$ cat config.mk
export PLATFORM = ihp-sg13g2
export DESIGN_NAME = control_sequencer
export DESIGN_NICKNAME = d
export VERILOG_FILES = /design/src/rtl/control_sequencer.sv
export SDC_FILE = /design/constraint.sdc
export NUM_CORES = 1
export LEC_CHECK = 0
export BUFFER_PORTS_ARGS = -buffer_cell sg13g2_buf_2
export CAP_MARGIN = 20
export CORE_ASPECT_RATIO = 1.1
export CORE_MARGIN = 24
export CORE_UTILIZATION = 40
export CTS_CLUSTER_SIZE = 4
export DETAILED_ROUTE_END_ITERATION = 16
export GPL_ROUTABILITY_DRIVEN = 0
export PLACE_DENSITY_LB_ADDON = 0.15
export SYNTH_ARGS = -nofsm -noshare
export SYNTH_HDL_FRONTEND = slang
export SYNTH_SLANG_ARGS = --single-unit
$ cat constraint.sdc
create_clock -name clk -period 1.55 [get_ports clk]
set_input_delay 0.2325 -clock clk [delete_from_list [all_inputs] [get_ports clk]]
set_output_delay 0.2325 -clock clk [all_outputs]
set_load 0.01 [all_outputs]
$ cat src/rtl/control_sequencer.sv
// control_sequencer
//   Moore-style control unit for the single-bus datapath. Steps the fetch
//   phase (T0-T2) and the execute phase (T3-T6) of each instruction. All
//   strobes are combinational functions of the current state and of the
//   instruction register, so they follow state changes without a register
//   stage.
//
// Ports
//   clk      system clock; every state change is on its rising edge
//   clr      asynchronous active-low reset; forces IDLE, all outputs 0
//   ir       datapath IR: [31:27] opcode, [26:23] Ra, [22:19] Rb, [18:15] Rc
//   stop     request to halt at the next instruction boundary
//   PCout .. LOin  single-bit datapath strobes
//   Rin      one-hot register write enable (NREG wide)
//   Rout     one-hot register bus drive (NREG wide)
//   opcode   ALU operation select; nonzero only in T4
//   run      high while sequencing (T0-T6)
//   illegal  high during T3 of an unsupported opcode
module control_sequencer #(
   parameter int NREG = 16,
   parameter int IRW  = 32
) (
   input  logic            clk,
   input  logic            clr,
   input  logic [IRW-1:0]  ir,
   input  logic            stop,
   output logic            PCout,
   output logic            incPC,
   output logic            MARin,
   output logic            Zin,
   output logic            ZLowOut,
   output logic            ZHighOut,
   output logic            PCin,
   output logic            Read,
   output logic            MDRin,
   output logic            MDRout,
   output logic            IRin,
   output logic            Yin,
   output logic            HIin,
   output logic            LOin,
   output logic [NREG-1:0] Rin,
   output logic [NREG-1:0] Rout,
   output logic [4:0]      opcode,
   output logic            run,
   output logic            illegal
);

   typedef enum logic [3:0] {
      IDLE, T0, T1, T2, T3, T4, T5, T6, HALTED
   } state_t;

   localparam logic [4:0] OP_ADD  = 5'b00011;
   localparam logic [4:0] OP_SUB  = 5'b00100;
   localparam logic [4:0] OP_SHR  = 5'b00101;
   localparam logic [4:0] OP_SHL  = 5'b00110;
   localparam logic [4:0] OP_AND  = 5'b01010;
   localparam logic [4:0] OP_OR   = 5'b01011;
   localparam logic [4:0] OP_MUL  = 5'b01111;
   localparam logic [4:0] OP_DIV  = 5'b10000;
   localparam logic [4:0] OP_NOP  = 5'b11010;
   localparam logic [4:0] OP_HALT = 5'b11011;

   state_t state_reg, state_next;

   // Instruction field decode
   logic [4:0] ir_op;
   logic [3:0] ir_ra, ir_rb, ir_rc;
   logic       is_alu, is_muldiv, is_nop, is_halt, is_legal;
   logic       unused_ir_bits;

   assign ir_op  = ir[31:27];
   assign ir_ra  = ir[26:23];
   assign ir_rb  = ir[22:19];
   assign ir_rc  = ir[18:15];
   assign unused_ir_bits = ^ir[14:0];

   assign is_alu    = (ir_op == OP_ADD) || (ir_op == OP_SUB) || (ir_op == OP_SHR) ||
                      (ir_op == OP_SHL) || (ir_op == OP_AND) || (ir_op == OP_OR);
   assign is_muldiv = (ir_op == OP_MUL) || (ir_op == OP_DIV);
   assign is_nop    = (ir_op == OP_NOP);
   assign is_halt   = (ir_op == OP_HALT);
   assign is_legal  = is_alu || is_muldiv || is_nop || is_halt;

   // State register
   always_ff @(posedge clk or negedge clr) begin
      if (!clr) state_reg <= IDLE;
      else      state_reg <= state_next;
   end

   // Next-state logic; the boundary decision (stop) is only taken in the
   // last state of an instruction and in IDLE.
   always_comb begin
      state_next = state_reg;
      case (state_reg)
         IDLE:   state_next = stop ? IDLE : T0;
         T0:     state_next = T1;
         T1:     state_next = T2;
         T2:     state_next = T3;
         T3: begin
            if (is_halt)                     state_next = HALTED;
            else if (is_alu || is_muldiv)    state_next = T4;
            else                             state_next = stop ? IDLE : T0;
         end
         T4:     state_next = T5;
         T5:     state_next = is_muldiv ? T6 : (stop ? IDLE : T0);
         T6:     state_next = stop ? IDLE : T0;
         HALTED: state_next = HALTED;
         default: state_next = IDLE;
      endcase
   end

   // Register-select request: an enable plus a 4-bit index, expanded to
   // one-hot below so at most one bit can ever be set.
   logic       rin_en, rout_en;
   logic [3:0] rin_sel, rout_sel;

   always_comb begin
      PCout    = 1'b0;
      incPC    = 1'b0;
      MARin    = 1'b0;
      Zin      = 1'b0;
      ZLowOut  = 1'b0;
      ZHighOut = 1'b0;
      PCin     = 1'b0;
      Read     = 1'b0;
      MDRin    = 1'b0;
      MDRout   = 1'b0;
      IRin     = 1'b0;
      Yin      = 1'b0;
      HIin     = 1'b0;
      LOin     = 1'b0;
      opcode   = 5'd0;
      run      = 1'b0;
      illegal  = 1'b0;
      rin_en   = 1'b0;
      rin_sel  = 4'd0;
      rout_en  = 1'b0;
      rout_sel = 4'd0;
      case (state_reg)
         T0: begin
            run = 1'b1; PCout = 1'b1; MARin = 1'b1; incPC = 1'b1; Zin = 1'b1;
         end
         T1: begin
            run = 1'b1; ZLowOut = 1'b1; PCin = 1'b1; Read = 1'b1; MDRin = 1'b1;
         end
         T2: begin
            run = 1'b1; MDRout = 1'b1; IRin = 1'b1;
         end
         T3: begin
            run = 1'b1;
            if (is_alu || is_muldiv) begin
               // ALU ops take the first operand from Rb, MUL/DIV from Ra
               rout_en  = 1'b1;
               rout_sel = is_alu ? ir_rb : ir_ra;
               Yin      = 1'b1;
            end
            illegal = !is_legal;
         end
         T4: begin
            run = 1'b1;
            if (is_alu || is_muldiv) begin
               rout_en  = 1'b1;
               rout_sel = is_alu ? ir_rc : ir_rb;
               opcode   = ir_op;
               Zin      = 1'b1;
            end
         end
         T5: begin
            run = 1'b1;
            if (is_alu) begin
               ZLowOut = 1'b1;
               rin_en  = 1'b1;
               rin_sel = ir_ra;
            end else if (is_muldiv) begin
               ZLowOut = 1'b1;
               LOin    = 1'b1;
            end
         end
         T6: begin
            run = 1'b1;
            if (is_muldiv) begin
               ZHighOut = 1'b1;
               HIin     = 1'b1;
            end
         end
         default: ;
      endcase
   end

   // One-hot expansion of the register selects
   for (genvar gi = 0; gi < NREG; gi++) begin : g_reg_dec
      localparam logic [3:0] IDX = 4'(gi);
      assign Rin[gi]  = rin_en  && (rin_sel  == IDX);
      assign Rout[gi] = rout_en && (rout_sel == IDX);
   end

endmodule

==> results.md, run 1 <==
* Status: finished with violations
* Failing checks: negative setup slack
* Top routing layer in use: Metal4
* Max FFs per register at 4
* Inserted Diodes at 0
* Synth top area cells: dfrbpq_1 (11%), nor4_1 (8.9%), nor2_1 (8.5%)
* N_taps at 0
* FILL cells at between 200 and 250
* Die H at around 120 microns
* Maximum vdd ir drop at ~0.00091 V
* CP endpoint kind: output port
* ANT nets after route at 0
* Die ar. at 0.01287 sq mm
* R2R setup slack at just under 0.5 ns
* Critical Path RT at roughly 1.3 ns
* Drt total wl at 7125 microns
* Routed Metal3 length at approximately 2600 microns
* CP Data Arrival Time at 1.57 ns
* Post-route insts no fill at around 270
* Pleak at about 80 nW
* Reg2reg end: state_reg[2]$_DFF_PN0_
* Power per Cell Area at ~240 mW/mm^2
* Yosys reg bits at 4
* First-pass DRT Iterations at 4
* Via count at 1615
* Final Cycle Share at 116.3%
* Metal2 Wirelength at 4060 microns
* Most frequent cell after synthesis: nor2_1
* Clk_skew at ~0.00029 ns
* Width of the die at between 100 and 150 microns
* Gr ovfl total at 0
* Input/output buffers at 72
* GRT Util Overall at roughly 6.7%
* Max-fanout violation count at 0
* WL Metal4 at ~420 microns
* R2R cell count at 5
* Placed instance count at 244
* Dpl ws at -0.1945 ns
* Vias in the first global route at 1425
* # IOs at between 80 and 90
* Total negative slack at -3.446 ns
* TritonCTS clock tree: built
* Clock latency on the worst-skew pair at roughly 0.13 ns
* Power consumption at 0.7361 mW
* RSZ-0062 raised after global routing: true
* Setup-failing EPs final at 19
* Yosys top cell by area: dfrbpq_1
* Warnings from Yosys at 1
* Final hold slack at a little under 0.3 ns
* Largest net degree at the start of global routing at 9
* Post-synthesis cell count at between 150 and 200
* Num CTS Buffers at 3
* Crit Path Max Fanout at 8
* DRC at 0
* Clock-pin slew on the worst setup and hold paths at roughly 0.030 ns
* Area grow syn2layout at 77.94%
* Post-synth cell types at 31
* HP Class: in2async
* Core area at around 0.0040 sq mm
* Worst setup SP type: input port
* First-pass GRT wire length at 9813 microns
* Post-route minimum period at around 1.8 ns
* Top cells by count, synth: nor2_1 (20), nor3_1 (16), nor4_1 (14), inv_1 (13), o21ai_1 (8)
* Initial antenna violation count at 0
* Mapped Area at roughly 0.0017 sq mm
* Max-cap viol count at 0
* Relative slew slack at 85.01%
* Post-synthesis sequential area ratio at 11.45%
* Syn Area/Cell at between 10 and 15 sq um
* Primary FF master, synth: dfrbpq_1
* Tightest Pin Transition at 0.3758 ns
* CTS Sinks at 4
* Fin. Hold Viols at 0
* DR WL/cell at between 20 and 30 microns
* Row count at 17
* DP HPWL at between 5000 and 6000 microns
* CP Class: in2out
* Clock root cell: buf_2
* H-tree lvl count at 1
* Final Max Slew Viols at 0
* Share of cells above drive strength 1 at approximately half
* Synth top area share at between 10% and 20%
* 1st-iter DRT viols at 144
* Via density at about 5.9
* Initial core utilization at 43.00%
* Max Clock Freq at about 550 MHz
* Reg-to-Reg Start: state_reg[0]$_DFF_PN0_
* Setup ws final at -0.2521 ns
* Clk buf depth at 2
* Fin nets at 310
* Post-Syn Nets at 190
[through the flow]
stage / area [sq um] / utilization [%]
global placement: 2453 / 61.65
floorplan: 1711 / -
global route: 3045 / 76.52
CTS: 2814 / 70.73
detailed placement: 2453 / 61.65
finish: 3045 / 76.52
[worst max-delay path: stages]
cell and delay [ns]:
buf_16 0.06, or2_1 0.12, a22oi_1 0.14, buf_4 0.16, o21ai_1 0.06, a221oi_1 0.27
nor2_2 0.19, buf_1 0.12, nor4_2 0.10, buf_2 0.12
[repair_timing]
item | CTS | global route
resized for setup | 26 | 19
hold buffers | 0 | 0
setup endpoints to repair | 31 | 34
pin swaps | 23 | 20
hold endpoints to repair | 0 | 0
setup buffers | 12 | 14
[layout by cell type (no fill, tap or decap), types with 2 or more instances in the layout]
master / instances
buf_2: 78
buf_1: 42
nor2_1: 14
nor4_2: 13
inv_1: 12
nor3_1: 9
o21ai_1: 8
nor2_2: 8
nor3_2: 7
buf_4: 7
nand2_1: 6
or3_2: 6
a221oi_1: 6
and2_1: 5
nand3b_1: 4
nor2b_1: 4
a21oi_2: 4
a21oi_1: 4
dfrbpq_1: 4
nand3_1: 3
nand2b_1: 3
buf_8: 3
nand2b_2: 2
or2_1: 2
nor2b_2: 2
nor4_1: 2
or4_1: 2
mux2_1: 2
a21o_2: 2
or2_2: 2
buf_16: 2
[area by class of cell]
cell class	instances	area (sq um)	share of cell area (%)
timing repair buffer	129	1248	41.00
clock buffer	3	27.22	0.8939
multi-input combinational	124	1501	49.28
sequential	4	196.0	6.436
inverter	13	72.58	2.384
[worst max path at each step]
stage | cells after the start | end | from | slack (ns)
after floorplan | 7 | Rout[12] | ir[30] | 0.08
after global placement | 9 | Rout[0] | ir[30] | -0.10
after detailed placement | 9 | Rout[14] | ir[30] | -0.19
after CTS | 9 | Rout[14] | ir[27] | -0.16
after global routing | 10 | Rout[8] | ir[27] | -0.35
final | 10 | Rout[8] | ir[27] | -0.25
[cells by family after synthesis]
| kind of cell | synth area share (%) |
|---|---|
| buffers and inverters | 14.00 |
| DFF | 11.45 |
| and+or+nand+nor | 55.46 |
| AOI/OAI and AO/OA | 16.97 |
| muxes | 2.121 |
[routing by layer]
metal   track usage, %  vias to the layer above
Metal2           19.67                      739
Metal3           8.528                       85
Metal1               -                      791
Metal5               0                        -
Metal4               0                        0
[where the power goes]
| part | internal [mW] | switching [mW] | total [mW] |
|---|---|---|---|
| Clock | 0.0376 | 0.0220 | 0.0596 |
| Combinational | 0.214 | 0.245 | 0.459 |
| Sequential | 0.188 | 0.0292 | 0.218 |
| Total | 0.440 | 0.296 | 0.736 |
Note: power is estimated with default switching activity, not from simulation.
==> run 2: changes to the inputs <==
MAX_ROUTING_LAYER = Metal4   (was not set)
==> results.md, run 2 (same netlist as run 1, synthesis figures left out) <==
* DRC at 0 (unchanged)
* Worst path cell trace: buf_16 -> or2_1 -> a22oi_1 -> buf_4 -> o21ai_1 -> a221oi_1 -> nor2_2 -> buf_1 -> nor4_2 -> buf_2 (unchanged)
* Via density at 5.912 (was 5.916)
* Tightest Pin Transition at 0.3810 ns (was 0.3758 ns)
* ANT nets after route at 0 (unchanged)
* Post-route insts no fill at 273 (unchanged)
* WL Metal4 at 443 microns (was 418 microns)
* Dpl ws at -0.1945 ns (unchanged)
* CP Data Arrival Time at 1.57 ns (about the same)
* HP Class: in2async (unchanged)
* Failing checks: negative setup slack (unchanged)
* Total negative slack at -3.448 ns (was -3.446 ns)
* Clock root cell: buf_2 (unchanged)
* Via count at 1614 (was 1615)
* Critical Path RT at 1.32 ns (about the same)
* Row count at 17 (unchanged)
* Fin nets at 310 (unchanged)
* Clk buf depth at 2 (unchanged)
* Most common cell after layout, fill and taps aside: buf_2 (unchanged)
* Clock-pin slew on the worst setup and hold paths at 0.03 ns (about the same)
* Vias in the first global route at 1423 (was 1425)
* Width of the die at 110.4 microns (unchanged)
* CP endpoint kind: output port (unchanged)
* N_taps at 0 (unchanged)
* Power per Cell Area at 241.9 mW/mm^2 (was 241.8 mW/mm^2)
* Core area at 0.003979 sq mm (unchanged)
* Clock latency on the worst-skew pair at 0.13 ns (about the same)
* Final core utilization at 76.52% (unchanged)
* Post-route minimum period at 1.806 ns (was 1.802 ns)
* Pleak at 79.77 nW (unchanged)
* Share of cells above drive strength 1 at 50.92% (unchanged)
* First-pass DRT Iterations at 4 (unchanged)
* Clk_skew at 0.0004353 ns (was 0.0002917 ns)
* GRT Util Overall at 9.320% (was 6.712%)
* Gr ovfl total at 0 (unchanged)
* Input/output buffers at 72 (unchanged)
* Area grow syn2layout at 77.94% (unchanged)
* Largest net degree at the start of global routing at 9 (unchanged)
* Worst setup SP type: input port (unchanged)
* 1st-iter DRT viols at 129 (was 144)
* RSZ-0062 raised after global routing: true (unchanged)
* Final Max Slew Viols at 0 (unchanged)
* Relative slew slack at 84.80% (was 85.01%)
* TritonCTS clock tree: built (unchanged)
* R2R cell count at 5 (unchanged)
* Maximum vdd ir drop at 0.0009013 V (was 0.0009090 V)
* CTS Sinks at 4 (unchanged)
* Delay of the slowest critical-path stage at 0.27 ns (about the same)
* Initial core utilization at 43.00% (unchanged)
* CP Class: in2out (unchanged)
* Status: finished with violations (unchanged)
* Commonest non-fill, non-tap cells in the layout: buf_2 (78), buf_1 (42), nor2_1 (14), nor4_2 (13), inv_1 (12) (unchanged)
* First-pass GRT wire length at 9856 microns (was 9813 microns)
* DP HPWL at 5299 microns (unchanged)
* Die H at 116.6 microns (unchanged)
* Fin. Hold Viols at 0 (unchanged)
* Max-cap viol count at 0 (unchanged)
* Num CTS Buffers at 3 (unchanged)
* Final Cycle Share at 116.5% (was 116.3%)
* Max-fanout violation count at 0 (unchanged)
* Die ar. at 0.01287 sq mm (unchanged)
* Metal2 Wirelength at 4016 microns (was 4060 microns)
* Placed instance count at 244 (unchanged)
* Routed Metal3 length at 2662 microns (was 2645 microns)
* Crit Path Max Fanout at 8 (unchanged)
* Max FFs per register at 4 (unchanged)
* Max Clock Freq at 553.6 MHz (was 554.9 MHz)
* H-tree lvl count at 1 (unchanged)
* Setup-failing EPs final at 20 (was 19)
* DR WL/cell at 26.09 microns (was 26.10 microns)
* # IOs at 88 (unchanged)
* Max stage delay cell, worst path: a221oi_1 (unchanged)
* Power consumption at 0.7366 mW (was 0.7361 mW)
* Drt total wl at 7122 microns (was 7125 microns)
* Initial antenna violation count at 0 (unchanged)
* Setup ws final at -0.2563 ns (was -0.2521 ns)
* Inserted Diodes at 0 (unchanged)
## run 2: cell counts in the layout (fill, tap and decap cells not counted)
No cell type changed its count.
## run 2: timing repair
| item | 4_1_cts | 5_1_grt |
|---|---|---|
| pin swaps | 23 | 20 |
| setup endpoints to repair | 31 | 34 |
| hold endpoints to repair | 0 | 0 |
| setup buffers | 12 | 14 |
| hold buffers | 0 | 0 |
| resized for setup | 26 | 19 |
## run 2: metal layers
metal / vias to the layer above / GRT usage, % / part of all wire, %
Metal1: 789 / - / -
Metal4: 0 / 0 / 6.2
Metal5: - / - / 0
Metal2: 740 / 19.67 / 56
Metal3: 85 / 8.528 / 37
## run 2: through the flow
stage	area (sq um)	hold WS (ns)
finish	3045	0.2982
global route	3045	0.2965
CTS	2814	0.3000
detailed placement	2453	0.4074
global placement	2453	0.3923
floorplan	1711	0.3295
## run 2: path summary, 6_finish.rpt
kind / end / slack [ns] / from
max reg2reg: state_reg[2]$_DFF_PN0_ / 0.50 / state_reg[0]$_DFF_PN0_
max: Rout[8] / -0.26 / ir[27]
min in group clk: state_reg[0]$_DFF_PN0_ / 0.38 / stop
min reg2reg: state_reg[1]$_DFF_PN0_ / 0.41 / state_reg[0]$_DFF_PN0_
max in group asynchronous: state_reg[0]$_DFF_PN0_ / 1.23 / clr
min: state_reg[1]$_DFF_PN0_ / 0.30 / clr
## run 2: area by class of cell
type | count | area [sq um]
repair buffers | 129 | 1248
fillers | 204 | 934.4
flip-flops and latches | 4 | 196.0
clock buffers | 3 | 27.22
inverters | 13 | 72.58
multi-input cells | 124 | 1501
## run 2: report_power, final
part           switching, mW  internal [mW]
clock network         0.0221         0.0376
registers             0.0295          0.188
logic                  0.245          0.214
total                  0.296          0.440
## run 2: critical path, delay by kind of cell
kind / cells / cell delay, ns
and+or+nand+nor: 3 / 0.41
buffers and inverters: 4 / 0.46
AOI/OAI and AO/OA: 3 / 0.47
==> run 3: changes to the inputs <==
CTS_CLUSTER_SIZE = 8   (was 4)
PLACE_DENSITY = 0.78   (was not set)
PLACE_DENSITY_LB_ADDON = not set   (was 0.15)
==> results.md, run 3 (same netlist as run 1, synthesis figures left out) <==
* Gr ovfl total at 0 (unchanged)
* Placed instance count at 246 (was 244)
* Final hold slack at 0.2944 ns (was 0.2982 ns)
* Area grow syn2layout at 76.99% (was 77.94%)
* Post-route minimum period at 1.770 ns (was 1.806 ns)
* First-pass DRT Iterations at 4 (unchanged)
* Die ar. at 0.01287 sq mm (unchanged)
* Worst path cell trace: buf_8 -> or2_1 -> buf_1 -> buf_2 -> nor3_2 -> nor2b_1 -> buf_1 -> a221oi_1 -> a21oi_2 -> buf_8 -> nor4_2 -> buf_2 (was buf_16 -> or2_1 -> a22oi_1 -> buf_4 -> o21ai_1 -> a221oi_1 -> nor2_2 -> buf_1 -> nor4_2 -> buf_2)
* Crit Path Max Fanout at 6 (was 8)
* Clk buf depth at 2 (unchanged)
* Power per Cell Area at 245.6 mW/mm^2 (was 241.9 mW/mm^2)
* Clock latency on the worst-skew pair at 0.14 ns (was 0.13 ns)
* Setup-failing EPs final at 16 (was 20)
* Delay of the slowest critical-path stage at 0.25 ns (was 0.27 ns)
* Max-fanout violation count at 0 (unchanged)
* Tightest Pin Transition at 0.3726 ns (was 0.3810 ns)
* Clk_skew at 0.004136 ns (was 0.0004353 ns)
* R2R setup slack at 0.49 ns (was 0.50 ns)
* 1st-iter DRT viols at 125 (was 129)
* Clock root cell: buf_2 (unchanged)
* Share of cells above drive strength 1 at 47.99% (was 50.92%)
* H-tree lvl count at 1 (unchanged)
* Most common cell after layout, fill and taps aside: buf_2 (unchanged)
* Via count at 1536 (was 1614)
* CP Data Arrival Time at 1.54 ns (was 1.57 ns)
* DP HPWL at 5054 microns (was 5299 microns)
* Width of the die at 110.4 microns (unchanged)
* CTS Sinks at 4 (unchanged)
* Hold Buf Count CTS at 0 (unchanged)
* Largest net degree at the start of global routing at 9 (unchanged)
* Relative slew slack at 85.14% (was 84.80%)
* ANT nets after route at 0 (unchanged)
* Fin area at 0.003028 sq mm (was 0.003045 sq mm)
* Initial antenna violation count at 0 (unchanged)
* Critical Path RT at 1.32 ns (about the same)
* Num CTS Buffers at 3 (unchanged)
* Reg-to-Reg Start: state_reg[1]$_DFF_PN0_ (was state_reg[0]$_DFF_PN0_)
* Total negative slack at -3.057 ns (was -3.448 ns)
* Status: finished with violations (unchanged)
* Max Clock Freq at 564.9 MHz (was 553.6 MHz)
* TritonCTS clock tree: built (unchanged)
* Die H at 116.6 microns (unchanged)
* GRT Util Overall at 9.353% (was 9.320%)
* R2R cell count at 5 (unchanged)
* Input/output buffers at 72 (unchanged)
* Clock-pin slew on the worst setup and hold paths at 0.03 ns (about the same)
* Post-route insts no fill at 273 (unchanged)
* Failing checks: negative setup slack (unchanged)
* Inserted Diodes at 0 (unchanged)
* N_taps at 0 (unchanged)
* Final Cycle Share at 114.2% (was 116.5%)
* Critical Path Start: ir[30] (was ir[27])
* Dpl ws at -0.1685 ns (was -0.1945 ns)
* Post-DP Area at 0.002484 sq mm (was 0.002453 sq mm)
* Vias in the first global route at 1459 (was 1423)
* Max-cap viol count at 0 (unchanged)
* RSZ-0062 raised after global routing: true (unchanged)
* DRC at 0 (unchanged)
* Drt total wl at 6856 microns (was 7122 microns)
* Pleak at 81.99 nW (was 79.77 nW)
* Maximum vdd ir drop at 0.0007783 V (was 0.0009013 V)
* Fin. Hold Viols at 0 (unchanged)
* Commonest non-fill, non-tap cells in the layout: buf_2 (78), buf_1 (43), nor2_1 (18), nor4_2 (13) (was buf_2 (78), buf_1 (42), nor2_1 (14), nor4_2 (13), inv_1 (12))
* Final Max Slew Viols at 0 (unchanged)
* Via density at 5.626 (was 5.912)
* HP Class: in2async (unchanged)
* Max FFs per register at 4 (unchanged)
* CP Class: in2out (unchanged)
* Core area at 0.003979 sq mm (unchanged)
* Reg2reg end: state_reg[2]$_DFF_PN0_ (unchanged)
* Row count at 17 (unchanged)
* First-pass GRT wire length at 9813 microns (was 9856 microns)
* CP endpoint kind: output port (unchanged)
* Initial core utilization at 43.00% (unchanged)
* Worst setup SP type: input port (unchanged)
* Setup ws final at -0.2203 ns (was -0.2563 ns)
* DR WL/cell at 25.11 microns (was 26.09 microns)
* Max stage delay cell, worst path: a221oi_1 (unchanged)
* Fin nets at 310 (unchanged)
* CP Capture Point: Rout[7] (was Rout[8])
* # IOs at 88 (unchanged)
-- run 3: cell count changes in the layout (fill, tap and decap cells not counted) --
cell    previous run  this run
buf_1             42        43
buf_4              7         3
buf_8              3         6
nor2_1            14        18
nor2_2             8         4
nor3_1             9        12
nor3_2             7         4
-- run 3: final cells by class --
cell class,count,area (sq um)
multi-input cells,124,1464
repair buffers,129,1268
fillers,196,950.7
flip-flops and latches,4,196.0
inverters,13,72.58
clock buffers,3,27.22
-- run 3: how the worst min path moves through the flow --
| stage | end | cells past startpoint | from | slack (ns) |
|---|---|---|---|---|
| after floorplan | state_reg[0]$_DFF_PN0_ | 0 | clr | 0.33 |
| after global routing | state_reg[3]$_DFF_PN0_ | 1 | clr | 0.29 |
| final | state_reg[3]$_DFF_PN0_ | 1 | clr | 0.29 |
| after detailed placement | state_reg[1]$_DFF_PN0_ | 2 | state_reg[0]$_DFF_PN0_ | 0.38 |
| after global placement | state_reg[3]$_DFF_PN0_ | 3 | state_reg[3]$_DFF_PN0_ | 0.37 |
| after CTS | state_reg[3]$_DFF_PN0_ | 1 | clr | 0.29 |
-- run 3: what timing repair did --
action / CTS / global route
resized for setup: 22 / 18
endpoints found under the setup margin: 17 / 30
pin swaps: 13 / 17
endpoints found under the hold margin: 0 / 0
setup buffers: 12 / 12
-- run 3: through the flow --
| stage | util (%) | power [mW] |
|---|---|---|
| 2_1_floorplan | - | 0.4524 |
| 3_3_place_gp | 62.43 | 0.6263 |
| 3_5_place_dp | 62.43 | 0.6306 |
| 4_1_cts | 71.55 | 0.7260 |
| 5_1_grt | 76.11 | 0.7988 |
| 6_report | 76.11 | 0.7436 |
-- run 3: power breakdown --
part / internal [mW] / switching (mW)
logic: 0.220 / 0.243
registers: 0.188 / 0.0281
clock network: 0.0377 / 0.0269
total: 0.446 / 0.298
-- run 3: layer usage --
metal | track usage [%] | part of all wire (%) | up-vias | routed length [microns]
Metal1 | - | - | 789 | -
Metal2 | 18.99 | 57 | 678 | 3906
Metal3 | 8.972 | 37 | 69 | 2562
Metal4 | 0.2174 | 5.6 | 0 | 387
Metal5 | - | 0 | - | 0
-- run 3: worst max-delay path, delay by kind of cell --
| kind | cells | cell delay [ns] |
|---|---|---|
| buffers and inverters | 6 | 0.55 |
| and+or+nand+nor | 4 | 0.41 |
| AOI/OAI and AO/OA | 2 | 0.34 |
